[src/rtl/branch_redirect_unit_pkg.sv]
// ---------------------------------------------------------------------------
// branch_pkg
// Shared types and constants for the front-end PC sequencer.
//   br_kind_t : encoding of the resolved branch kind from the execute stage
//   state_t   : sequencer states (BOOT, RUN, FLUSH)
//   PC_STEP   : byte distance between sequential fetches
//   FLUSH_CNT_W : width of the squash counter (holds 1..7)
// ---------------------------------------------------------------------------
package branch_pkg;

    typedef enum logic [1:0] {
        BR_COND = 2'b00,
        BR_JIMM = 2'b01,
        BR_JREG = 2'b10,
        BR_RSVD = 2'b11
    } br_kind_t;

    typedef enum logic [1:0] {
        BOOT  = 2'b00,
        RUN   = 2'b01,
        FLUSH = 2'b10
    } state_t;

    localparam logic [31:0] PC_STEP     = 32'd4;
    localparam int unsigned FLUSH_CNT_W = 3;

endpackage

[src/rtl/branch_redirect_unit_target.sv]
// ---------------------------------------------------------------------------
// branch_target
// Purely combinational redirect target computation and alignment check.
// Ports:
//   i_br_kind     : branch kind (conditional, jump-imm, jump-reg, reserved)
//   i_br_pc       : PC of the branch instruction
//   i_br_offset   : sign-extended word offset (conditional / jump-imm)
//   i_br_reg      : register target (jump-reg)
//   o_target      : redirect address, always word aligned for jump-reg
//   o_misaligned  : jump-reg target had nonzero low bits
// ---------------------------------------------------------------------------
module branch_target
    import branch_pkg::*;
(
    input  br_kind_t    i_br_kind,
    input  logic [31:0] i_br_pc,
    input  logic [31:0] i_br_offset,
    input  logic [31:0] i_br_reg,
    output logic [31:0] o_target,
    output logic        o_misaligned
);

    // Word offset becomes a byte offset by dropping its top two bits; the
    // sum then wraps modulo 2^32 like every other PC computation.
    logic [31:0] w_relTarget;
    assign w_relTarget = i_br_pc + PC_STEP + {i_br_offset[29:0], 2'b00};

    // Jump-register targets are forced to word alignment; the dropped bits
    // are reported separately so the top level can flag the fault.
    always_comb begin
        o_target     = w_relTarget;
        o_misaligned = 1'b0;
        if (i_br_kind == BR_JREG) begin
            o_target     = {i_br_reg[31:2], 2'b00};
            o_misaligned = (i_br_reg[1:0] != 2'b00);
        end
    end

endmodule

[src/rtl/branch_redirect_unit.sv]
// ---------------------------------------------------------------------------
// branch_redirect_unit
// Front-end PC sequencer. Holds the fetch PC, steps it sequentially, accepts
// one resolved branch per cycle and, on a taken branch/jump, redirects the PC
// and squashes wrong-path fetches for FLUSH_CYCLES cycles.
// Ports:
//   i_clk, i_rst    : clock, synchronous active-high reset
//   i_stall         : fetch back-pressure, freezes sequential advance
//   i_br_valid      : resolved branch presented this cycle
//   i_br_kind       : 00 cond, 01 jump-imm, 10 jump-reg, 11 reserved
//   i_bcres         : condition result (conditional kind only)
//   i_br_pc         : PC of the branch
//   i_br_offset     : sign-extended word offset
//   i_br_reg        : register target
//   o_pc            : current fetch address
//   o_fetch_valid   : o_pc is a valid fetch
//   o_flush         : squash younger in-flight instructions
//   o_align_err     : sticky jump-register misalignment flag
//   o_taken_cnt     : count of taken redirects, wraps at 2^16
// ---------------------------------------------------------------------------
module branch_redirect_unit
    import branch_pkg::*;
#(
    parameter logic [31:0] PC_RESET     = 32'h0000_0000,
    parameter int unsigned FLUSH_CYCLES = 2
) (
    input  logic        i_clk,
    input  logic        i_rst,
    input  logic        i_stall,
    input  logic        i_br_valid,
    input  logic [1:0]  i_br_kind,
    input  logic        i_bcres,
    input  logic [31:0] i_br_pc,
    input  logic [31:0] i_br_offset,
    input  logic [31:0] i_br_reg,
    output logic [31:0] o_pc,
    output logic        o_fetch_valid,
    output logic        o_flush,
    output logic        o_align_err,
    output logic [15:0] o_taken_cnt
);

    localparam logic [FLUSH_CNT_W-1:0] FLUSH_LOAD = FLUSH_CNT_W'(FLUSH_CYCLES);

    br_kind_t               w_kind;
    logic                   w_taken;
    logic [31:0]            w_target;
    logic                   w_misaligned;

    state_t                 r_state;
    logic [31:0]            r_pc;
    logic                   r_fetchValid;
    logic                   r_flush;
    logic                   r_alignErr;
    logic [15:0]            r_takenCnt;
    logic [FLUSH_CNT_W-1:0] r_flushCnt;

    assign w_kind = br_kind_t'(i_br_kind);

    branch_target u_target (
        .i_br_kind    (w_kind),
        .i_br_pc      (i_br_pc),
        .i_br_offset  (i_br_offset),
        .i_br_reg     (i_br_reg),
        .o_target     (w_target),
        .o_misaligned (w_misaligned)
    );

    // Reserved kind never redirects; the condition result only matters for
    // conditional branches.
    always_comb begin
        w_taken = 1'b0;
        case (w_kind)
            BR_COND: w_taken = i_bcres;
            BR_JIMM: w_taken = 1'b1;
            BR_JREG: w_taken = 1'b1;
            default: w_taken = 1'b0;
        endcase
    end

    // Sequencer FSM. Every output is a register written alongside the state
    // so that what is visible after an edge already describes the new state.
    // A taken branch wins over stall. In FLUSH the counter holds the number
    // of squash cycles still to show including the current one, so leaving
    // when it reads 1 gives exactly FLUSH_CYCLES cycles of flush.
    always_ff @(posedge i_clk) begin
        if (i_rst) begin
            r_state      <= BOOT;
            r_pc         <= PC_RESET;
            r_fetchValid <= 1'b0;
            r_flush      <= 1'b0;
            r_alignErr   <= 1'b0;
            r_takenCnt   <= 16'd0;
            r_flushCnt   <= '0;
        end else begin
            case (r_state)
                BOOT: begin
                    r_state      <= RUN;
                    r_fetchValid <= 1'b1;
                end
                RUN: begin
                    if (i_br_valid && w_taken) begin
                        r_state      <= FLUSH;
                        r_pc         <= w_target;
                        r_fetchValid <= 1'b0;
                        r_flush      <= 1'b1;
                        r_takenCnt   <= r_takenCnt + 16'd1;
                        r_flushCnt   <= FLUSH_LOAD;
                        if (w_misaligned) begin
                            r_alignErr <= 1'b1;
                        end
                    end else if (!i_stall) begin
                        r_pc <= r_pc + PC_STEP;
                    end
                end
                FLUSH: begin
                    if (r_flushCnt <= FLUSH_CNT_W'(1)) begin
                        r_state      <= RUN;
                        r_fetchValid <= 1'b1;
                        r_flush      <= 1'b0;
                        r_flushCnt   <= '0;
                    end else begin
                        r_flushCnt <= r_flushCnt - FLUSH_CNT_W'(1);
                    end
                end
                default: begin
                    r_state      <= BOOT;
                    r_pc         <= PC_RESET;
                    r_fetchValid <= 1'b0;
                    r_flush      <= 1'b0;
                end
            endcase
        end
    end

    assign o_pc          = r_pc;
    assign o_fetch_valid = r_fetchValid;
    assign o_flush       = r_flush;
    assign o_align_err   = r_alignErr;
    assign o_taken_cnt   = r_takenCnt;

endmodule

[config.mk]
export PLATFORM = ihp-sg13g2
export DESIGN_NAME = branch_redirect_unit
export DESIGN_NICKNAME = d
export VERILOG_FILES = /design/src/rtl/branch_redirect_unit_pkg.sv /design/src/rtl/branch_redirect_unit_target.sv /design/src/rtl/branch_redirect_unit.sv
export SDC_FILE = /design/constraint.sdc
export NUM_CORES = 1
export LEC_CHECK = 0
export BUFFER_PORTS_ARGS = -buffer_cell sg13g2_buf_2
export CORE_MARGIN = 35
export CORE_UTILIZATION = 57
export CTS_CLUSTER_SIZE = 4
export DETAILED_ROUTE_END_ITERATION = 7
export GPL_TIMING_DRIVEN = 1
export PLACE_DENSITY = 0.83
export SKIP_CTS_REPAIR_TIMING = 1
export SYNTH_ARGS = -nofsm -noshare
export SYNTH_HDL_FRONTEND = slang
export SYNTH_SLANG_ARGS = --single-unit
[constraint.sdc]
create_clock -name i_clk -period 2.26 [get_ports i_clk]
set_input_delay 0.339 -clock i_clk [delete_from_list [all_inputs] [get_ports i_clk]]
set_output_delay 0.339 -clock i_clk [all_outputs]
set_load 0.02 [all_outputs]
==> impl_results.md, run 1 <==
* Clock sinks at 55
* Fillcell total at 969
* Htree depth at 3
* Status: finished, final reports clean
* Top sig layer: Metal4
* Die Width at 205 um
* Drt total wl at 26,000 um
* Metal2 wire length at 12,900 um
* Worst EP arrival at 2130 ps
* Latest clock arrival within the worst-skew pair at 240 ps
* Setup Total Neg Slack at 0 ps
* Total Routing Usage GR at 0.0796
* Worst Setup SP: o_fetch_valid
* Top cells by area, synth: dfrbpq_1 (26%), o21ai_1 (7.7%), xnor2_1 (7.4%)
* CP max FO at 6
* RR Startpoint: o_fetch_valid
* Slew @ Worst Pin at 431 ps
* Top cells by count, synth: nor2_1 (94), o21ai_1 (88), nand2_1 (75)
* Yosys warns at 1
* Synthesized flop and latch total at 55
* Slew Limit Headroom at 0.828
* Worst hold path type: input port to flop
* WL per Instance at 25.3 um
* Final Setup Violations at 0
* RSZ-0062 raised after global routing: no
* Fin nets at 1,133
* TritonRoute pass-1 iters at 4
* DRC at 0
* Syn Std Cell Area at 0.0104 mm^2
* Vias in the first global route at 5,900
* Power Density at 199 mW/mm^2
* CP endpoint kind: flop
* Reg2Reg Setup Slack at 240 ps
* Reg-to-Reg End: o_taken_cnt[15]
* Final Max Slew Viols at 0
* Gate Count Post-Synth at 820
* FMAX at 0.496 GHz
* Avg Cell Area, Syn at 12.6 um^2
* Core area at 0.0173 mm^2
* Post-synthesis sequential area ratio at 0.260
* Port Buf Inserts at 151
* CTS clk-pin slew, worst paths at 50 ps
* Die area at 0.0420 mm^2
* Crit path launch type: flop
* Worst Setup Path Type: flop to flop
* CP Data Required Time at 2370 ps
* Detail Route Antenna Nets at 0
* Largest net degree at the start of global routing at 9
* Utilization after layout at 0.694
* Min Tclk post-route at 2020 ps
* GR Overflow Total at 0
* TAP cells at 0
* Post-synth top flop: dfrbpq_1
* Worst Reg-to-Reg Cells at 11
* Inserted Diodes at 0
* Final hold vios at 0
* Vias at 6,045
* Post-detail-place hpwl at 22,100 um
* Count leader, synth: nor2_1
* First-pass GRT wire length at 39,000 um
* Top-area cell type share of the netlist area at 0.260
* Max Buffers Root-to-Sink at 2
* GP Congestion at 0.553
* Max VDD drop at 12.3 mV
* Clock skew at 9.24 ps
* Metal4 WL post-DR at 829 um
* Max-fanout violation count at 0
* Area Growth Syn to Fin at 15.7%
* Leak at 374 nW
* Final worst path period share at 0.893
* Number of buffers created by CTS at 9
* Metal3 Wirelength at 12,300 um
* DRT iter0 DRCs at 342
* Die Y at 205 um
* Initial Utilization at 0.600
* Row cnt at 34
* Initial antenna violation count at 0
* Largest area contributor in the netlist: dfrbpq_1
* Root buf cell: buf_4
* Netlist cell types at 40
* Drt via density at 5.87
* # Max-Cap Violations at 0
* Share of layout cells above drive strength 1 at 0.177
* CTS tree: built
* I/O Pins at 154
* Setup crit end: o_taken_cnt[15]
==> sequential cells by signal (all words and copies together) (netlist names) <==
register       count
o_pc              32
r_state            1
o_fetch_valid      1
o_align_err        1
o_flush            1
o_taken_cnt       16
r_flushCnt         3
==> final cells by class <==
class | count | area [um^2] | share of cell area
clock inverter | 1 | 5.44 | 0.000454
clock buffer | 9 | 131 | 0.0109
inverter | 37 | 203 | 0.0170
sequential | 55 | 2690 | 0.225
tie | 55 | 399 | 0.0333
timing repair buffer | 212 | 1830 | 0.153
multi-input combinational | 660 | 6720 | 0.561
==> routing by layer <==
layer / vias up / global-route usage
Metal2: 2685 / 0.187
Metal5: - / 0
Metal1: 3223 / -
Metal4: 0 / 0.00124
Metal3: 137 / 0.135
==> metrics by stage <==
stage	power [mW]	setup WS (ps)	hold WS [ps]	instance area [um^2]	cells
finish	2.38	242	274	12000	1029
global route	2.49	81.2	261	12000	1029
CTS	2.39	230	269	12000	1029
detailed placement	2.04	57.5	286	11800	1019
global placement	2.02	83.0	278	11800	1019
floorplan	1.85	213	284	10800	874
==> worst max-delay path, cell delays in order (launching register included) <==
cell,delay [ps]
dfrbpq_1,230
inv_2,80
nor2_2,120
nor2b_2,140
and3_1,180
and4_1,230
and4_1,220
and3_1,180
and4_1,220
nand3_1,110
xor2_1,120
nor2_1,70
==> how the worst min path moves through the flow <==
stage | start | end | slack [ps] | cells after the start
after floorplan | r_flushCnt[2] | r_flushCnt[2] | 280 | 2
after global placement | o_align_err | o_align_err | 280 | 2
after detailed placement | o_align_err | o_align_err | 290 | 2
after CTS | i_rst | o_align_err | 270 | 2
after global routing | i_rst | o_pc[28] | 260 | 2
final | i_rst | o_align_err | 270 | 2
==> cell usage in the layout (no fill, tap or decap), types with 27 or more instances in the layout <==
| master | Yosys | final |
|---|---|---|
| dfrbpq_1 | 55 | 55 |
| buf_1 | 35 | 55 |
| a21oi_1 | 55 | 55 |
| nand3_1 | 28 | 28 |
| o21ai_1 | 88 | 88 |
| buf_2 | 17 | 156 |
| nand2_1 | 75 | 75 |
| tiehi | 1 | 55 |
| xor2_1 | 42 | 42 |
| inv_1 | 36 | 37 |
| xnor2_1 | 53 | 53 |
| a221oi_1 | 27 | 27 |
| a22oi_1 | 29 | 29 |
| nor2_1 | 94 | 94 |
| nor3_1 | 30 | 30 |
==> power by group <==
group	switching [mW]	internal (mW)
Clock	0.214	0.149
Sequential	0.0200	1.35
Combinational	0.382	0.274
==> logic make-up (layout without fill, tap and decap cells) <==
family	Yosys count	after routing	synth area share
DFF	55	55	0.260
xor gates and xnor gates	95	95	0.133
buffers and inverters	104	259	0.0905
other	1	55	0.000700
AOI/OAI and AO/OA	213	213	0.211
and+or+nand+nor	345	345	0.292
muxes	7	7	0.0128
Power figures use the tool's default switching activity.
==> inputs of run 2 (changes only) <==
CORE_ASPECT_RATIO = 1.75   (was unset)
PLACE_DENSITY = 0.95   (was 0.83)
==> run 2 against run 1 <==
  * Clock skew decreased by 5.7 ps
  * Routed wire length up 1.5%
  * Die area rose by 1.8%
  * Sequential share of layout area fell by 0.054 points
  * Design area rose by 0.24%
  * First-iteration DRC count is 41% higher
  * Via count is 4.9% higher
  * Sequential power about the same
  * Sequential cell count did not move
  * Maximum frequency down 3.2%
  * Critical path type unchanged
==> impl_results.md, run 2 (synthesis results as in run 1) <==
* Final hold vios at 0 (unchanged)
* Max VDD drop at 3.72 mV (was 12.3 mV)
* Die area at 0.0427 mm^2 (was 0.0420 mm^2)
* Initial antenna violation count at 0 (unchanged)
* First-pass GRT wire length at 38,900 um (was 39,000 um)
* WL per Instance at 25.8 um (was 25.3 um)
* Max Buffers Root-to-Sink at 2 (unchanged)
* Worst hold path type: flop to flop (was input port to flop)
* RSZ-0062 raised after global routing: no (unchanged)
* TAP cells at 0 (unchanged)
* DRC at 0 (unchanged)
* CTS clk-pin slew, worst paths at 30 ps (was 50 ps)
* Initial Utilization at 0.586 (was 0.600)
* Internal power at 1.92 mW (was 1.77 mW)
* Placed inst area at 0.0118 mm^2 (about the same)
* Hold Slack at 301 ps (was 274 ps)
* Utilization after layout at 0.679 (was 0.694)
* Final Max Slew Viols at 0 (unchanged)
* CP max FO at 6 (unchanged)
* Post-detail-place hpwl at 22,800 um (was 22,100 um)
* CP max-delay cell: and4_2 (was dfrbpq_1)
* Final worst path period share at 0.922 (was 0.893)
* Inserted Diodes at 0 (unchanged)
* Crit-path max cell delay at 240 ps (was 230 ps)
* Worst EP arrival at 2140 ps (was 2130 ps)
* Die Width at 172 um (was 205 um)
* Metal3 Wirelength at 10,500 um (was 12,300 um)
* Power Density at 212 mW/mm^2 (was 199 mW/mm^2)
* Latest clock arrival within the worst-skew pair at 180 ps (was 240 ps)
* Sequential power share at 0.538 (was 0.573)
* GR Overflow Total at 0 (unchanged)
* Status: finished, final reports clean (unchanged)
* GP Congestion at 0.547 (was 0.553)
* Metal4 WL post-DR at 1920 um (was 829 um)
* CP Data Required Time at 2320 ps (was 2370 ps)
* CP endpoint kind: flop (unchanged)
* Core area at 0.0177 mm^2 (was 0.0173 mm^2)
* Area Growth Syn to Fin at 15.9% (was 15.7%)
* Slew @ Worst Pin at 461 ps (was 431 ps)
* Cells after DPL at 1,013 (was 1,019)
* Setup Total Neg Slack at 0 ps (unchanged)
* Htree depth at 3 (unchanged)
* Final Cell Area at 0.0120 mm^2 (about the same)
* Worst Setup Path Type: flop to flop (unchanged)
* Max reg flops at 32 (unchanged)
* Final Setup Violations at 0 (unchanged)
* I/O Pins at 154 (unchanged)
* Sequential Area at 0.00269 mm^2 (unchanged)
* Root buf cell: buf_8 (was buf_4)
* Die Y at 248 um (was 205 um)
* TritonRoute pass-1 iters at 5 (was 4)
* Min Tclk post-route at 2080 ps (was 2020 ps)
* Port Buf Inserts at 151 (unchanged)
* DRT iter0 DRCs at 482 (was 342)
* Total power at 2.55 mW (was 2.38 mW)
* Clock sinks at 55 (unchanged)
* Share of layout cells above drive strength 1 at 0.176 (was 0.177)
* CTS tree: built (unchanged)
* Slew Limit Headroom at 0.816 (was 0.828)
* Pre-CTS setup slack at 17.0 ps (was 57.5 ps)
* Most common cell after layout, fill and taps aside: buf_2 (unchanged)
* Vias at 6,339 (was 6,045)
* Comb power frac at 0.256 (was 0.275)
* Drt via density at 6.20 (was 5.87)
* Sw Ratio at 0.249 (was 0.258)
* Largest net degree at the start of global routing at 9 (unchanged)
* Total Routing Usage GR at 0.0815 (was 0.0796)
* P_sw at 635 uW (was 616 uW)
* Vias in the first global route at 5,714 (was 5,900)
* Max-fanout violation count at 0 (unchanged)
* Leak at 402 nW (was 374 nW)
* Clock network power share at 0.205 (was 0.152)
* Most frequent cells in the layout: buf_2 (154), nor2_1 (94), o21ai_1 (88), nand2_1 (75) (was buf_2 (156), nor2_1 (94), o21ai_1 (88), nand2_1 (75))
* Fin nets at 1,127 (was 1,133)
* Clock skew at 3.51 ps (was 9.24 ps)
* Crit-path cells: inv_2, nor2_2, nor2b_2, and3_1, and4_1, and4_2, and3_1, and4_1, nand3_1, xor2_1, nor2_1 (was inv_2, nor2_2, nor2b_2, and3_1, and4_1, and4_1, and3_1, and4_1, nand3_1, xor2_1, nor2_1)
* Detail Route Antenna Nets at 0 (unchanged)
* Area of the multi-input gates at 0.00672 mm^2 (about the same)
* Worst Slack Setup Final at 176 ps (was 242 ps)
* Metal2 wire length at 14,000 um (was 12,900 um)
* Number of buffers created by CTS at 9 (unchanged)
* # Max-Cap Violations at 0 (unchanged)
* Crit path launch type: flop (unchanged)
* Final std cells w/o fill at 1,023 (was 1,029)
* Fillcell total at 983 (was 969)
* FMAX at 0.480 GHz (was 0.496 GHz)
* Row cnt at 46 (was 34)
* Drt total wl at 26,400 um (was 26,000 um)
## run 2: cell types whose count changed in the layout (fill, tap and decap cells not counted), sizes merged
cell and change:
buf -6
## run 2: cell type report
type	instances	area share
flip-flops and latches	55	0.224
clock buffers	9	0.0177
multi-input cells	660	0.560
inverters	37	0.0169
tie cells	55	0.0332
clock inverters	1	0.000453
repair buffers	206	0.148
## run 2: routing by layer
metal | share of wire | GRT usage
Metal2 | 0.53 | 0.226
Metal3 | 0.40 | 0.111
Metal4 | 0.073 | 0.000310
Metal5 | 0 | 0
## run 2: critical path, delay by kind of cell, from the launching register on
kind,cells,cell delay [ps]
buf+inv,1,70
simple gates,9,1540
xor+xnor,1,130
flops,1,220
## run 2: path summary, 6_finish.rpt
check                           slack [ps]          start         endpoint  cells past startpoint
worst max register to register         180  o_fetch_valid  o_taken_cnt[15]                     11
worst min register to register         300        o_flush          o_flush                      2
worst min-delay path                   300        o_flush          o_flush                      2
worst max-delay path                   180  o_fetch_valid  o_taken_cnt[15]                     11
## run 2: power by group through the flow
stage	Clock, mW	Sequential (mW)	Combinational (mW)
finish	0.524	1.37	0.654
floorplan	0	1.39	0.453
global route	0.567	1.38	0.720
detailed placement	0	1.39	0.646
CTS	0.533	1.37	0.648
global placement	0	1.38	0.630
==> inputs of run 3 (changes only) <==
RECOVER_POWER = 25   (was unset)
==> run 3 against run 2 <==
  * Clock-buffer cell count unchanged
  * Clock power barely moved
  * Core utilization shrank 0.27 points
  * Die area is the same
  * Largest cell class unchanged
  * Global-route usage is the same
==> impl_results.md, run 3 (synthesis results as in run 1) <==
* Drt total wl at 26,400 um (about the same)
* Inserted Diodes at 0 (unchanged)
* Share of layout cells above drive strength 1 at 0.151 (was 0.176)
* CTS clk-pin slew, worst paths at 30 ps (about the same)
* Status: finished, final reports clean (unchanged)
* Number of buffers created by CTS at 9 (unchanged)
* Drt via density at 6.17 (was 6.20)
* Detail Route Antenna Nets at 0 (unchanged)
* TritonRoute pass-1 iters at 4 (was 5)
* Post-detail-place hpwl at 22,800 um (unchanged)
* Root buf cell: buf_8 (unchanged)
* Reg-to-Reg End: o_taken_cnt[15] (unchanged)
* CP Data Required Time at 2300 ps (was 2320 ps)
* Initial antenna violation count at 0 (unchanged)
* Hold path depth at 2 (unchanged)
* Core area at 0.0177 mm^2 (unchanged)
* Worst Setup Path Type: input port to flop (was flop to flop)
* Final std cells w/o fill at 1,023 (unchanged)
* FMAX at 0.479 GHz (was 0.480 GHz)
* Sequential power share at 0.539 (was 0.538)
* Fin nets at 1,127 (unchanged)
* Die Y at 248 um (unchanged)
* Hold worst-path end: o_flush (unchanged)
* Crit path launch type: input port (was flop)
* Final worst path period share at 0.923 (was 0.922)
* Max-fanout violation count at 0 (unchanged)
* Worst EP arrival at 2120 ps (was 2140 ps)
* Internal power at 1.91 mW (was 1.92 mW)
* Hold path start: o_flush (unchanged)
* TAP cells at 0 (unchanged)
* Vias at 6,310 (was 6,339)
* First-pass GRT wire length at 38,900 um (unchanged)
* Slew @ Worst Pin at 438 ps (was 461 ps)
* Row cnt at 46 (unchanged)
* Die Width at 172 um (unchanged)
* Cells after DPL at 1,013 (unchanged)
* Comb power frac at 0.256 (about the same)
* Min Tclk post-route at 2090 ps (was 2080 ps)
* DRT iter0 DRCs at 456 (was 482)
* I/O Pins at 154 (unchanged)
* Vias in the first global route at 5,714 (unchanged)
* Clock network power share at 0.205 (about the same)
* Final Setup Violations at 0 (unchanged)
* Pre-CTS setup slack at 17.0 ps (unchanged)
* DRC at 0 (unchanged)
* Area Growth Syn to Fin at 15.5% (was 15.9%)
* Most common cell after layout, fill and taps aside: buf_2 (unchanged)
* Setup Total Neg Slack at 0 ps (unchanged)
* Total Routing Usage GR at 0.0815 (unchanged)
* P_sw at 633 uW (was 635 uW)
* RSZ-0062 raised after global routing: no (unchanged)
* CP max FO at 5 (was 6)
* Final hold vios at 0 (unchanged)
* Die area at 0.0427 mm^2 (unchanged)
* Sw Ratio at 0.248 (was 0.249)
* Port Buf Inserts at 151 (unchanged)
* Largest net degree at the start of global routing at 9 (unchanged)
* Htree depth at 3 (unchanged)
* RR Startpoint: o_fetch_valid (unchanged)
* Worst Slack Setup Final at 173 ps (was 176 ps)
* WL per Instance at 25.8 um (about the same)
* GR Overflow Total at 0 (unchanged)
* Final Max Slew Viols at 0 (unchanged)
* Worst Reg-to-Reg Cells at 11 (unchanged)
* Reg2Reg Setup Slack at 190 ps (was 180 ps)
* GP Congestion at 0.547 (unchanged)
* Power Density at 213 mW/mm^2 (was 212 mW/mm^2)
* Clock sinks at 55 (unchanged)
* Max reg flops at 32 (unchanged)
* Worst hold path type: flop to flop (unchanged)
* Clock skew at 3.46 ps (was 3.51 ps)
* CP endpoint kind: flop (unchanged)
* Max VDD drop at 3.13 mV (was 3.72 mV)
* Slew Limit Headroom at 0.825 (was 0.816)
* Leak at 403 nW (was 402 nW)
* Max Buffers Root-to-Sink at 2 (unchanged)
* Most frequent cells in the layout: buf_2 (128), nor2_1 (94), o21ai_1 (88), buf_1 (78), nand2_1 (75) (was buf_2 (154), nor2_1 (94), o21ai_1 (88), nand2_1 (75))
* # Max-Cap Violations at 0 (unchanged)
* Latest clock arrival within the worst-skew pair at 180 ps (about the same)
* CTS tree: built (unchanged)
* Initial Utilization at 0.586 (unchanged)
-- run 3: how the worst max path moves through the flow --
stage	startpoint	to	slack (ps)
2_1_floorplan	i_br_kind[0]	o_taken_cnt[15]	210
3_3_place_gp	i_br_kind[0]	o_taken_cnt[15]	80
3_5_place_dp	i_br_kind[0]	o_taken_cnt[15]	20
4_1_cts	o_fetch_valid	o_taken_cnt[15]	170
5_1_grt	i_br_offset[0]	o_pc[26]	2
6_report	i_br_offset[0]	o_pc[26]	170
-- run 3: power by group through the flow --
stage | Sequential (mW) | Combinational, mW | Clock, mW
2_1_floorplan | 1.39 | 0.453 | 0
3_3_place_gp | 1.38 | 0.630 | 0
3_5_place_dp | 1.39 | 0.646 | 0
4_1_cts | 1.37 | 0.648 | 0.533
5_1_grt | 1.38 | 0.718 | 0.567
6_report | 1.37 | 0.651 | 0.523
-- run 3: through the flow --
step / hold WS (ps) / area, um^2 / util / power [mW]
2_1_floorplan: 284 / 10800 / - / 1.85
3_3_place_gp: 280 / 11800 / 0.667 / 2.01
3_5_place_dp: 287 / 11800 / 0.667 / 2.03
4_1_cts: 306 / 12000 / 0.679 / 2.55
5_1_grt: 319 / 12000 / 0.676 / 2.66
6_report: 298 / 12000 / 0.676 / 2.55
-- run 3: metal layers --
| layer | GRT usage | vias up | wire length (um) |
|---|---|---|---|
| Metal1 | - | 3216 | - |
| Metal2 | 0.226 | 2786 | 14000 |
| Metal3 | 0.111 | 304 | 10400 |
| Metal4 | 0.000310 | 4 | 1940 |
| Metal5 | 0 | - | 20 |
-- run 3: worst max-delay path: stages --
cell	delay [ps]
buf_2	80
o21ai_1	90
a221oi_1	200
a221oi_1	130
nor4_2	230
nor3_2	130
nor4_1	250
nor4_2	110
buf_1	100
nor2_1	100
xor2_1	140
nand2_1	80
a221oi_1	140
-- run 3: area by class of cell --
cell class                      count  area (um^2)
Multi-Input combinational cell    660         6720
Fill cell                         987         5730
Sequential cell                    55         2690
Timing Repair Buffer              206         1730
Tie cell                           55          399
Clock buffer                        9          212
Inverter                           37          203
Clock inverter                      1         5.44
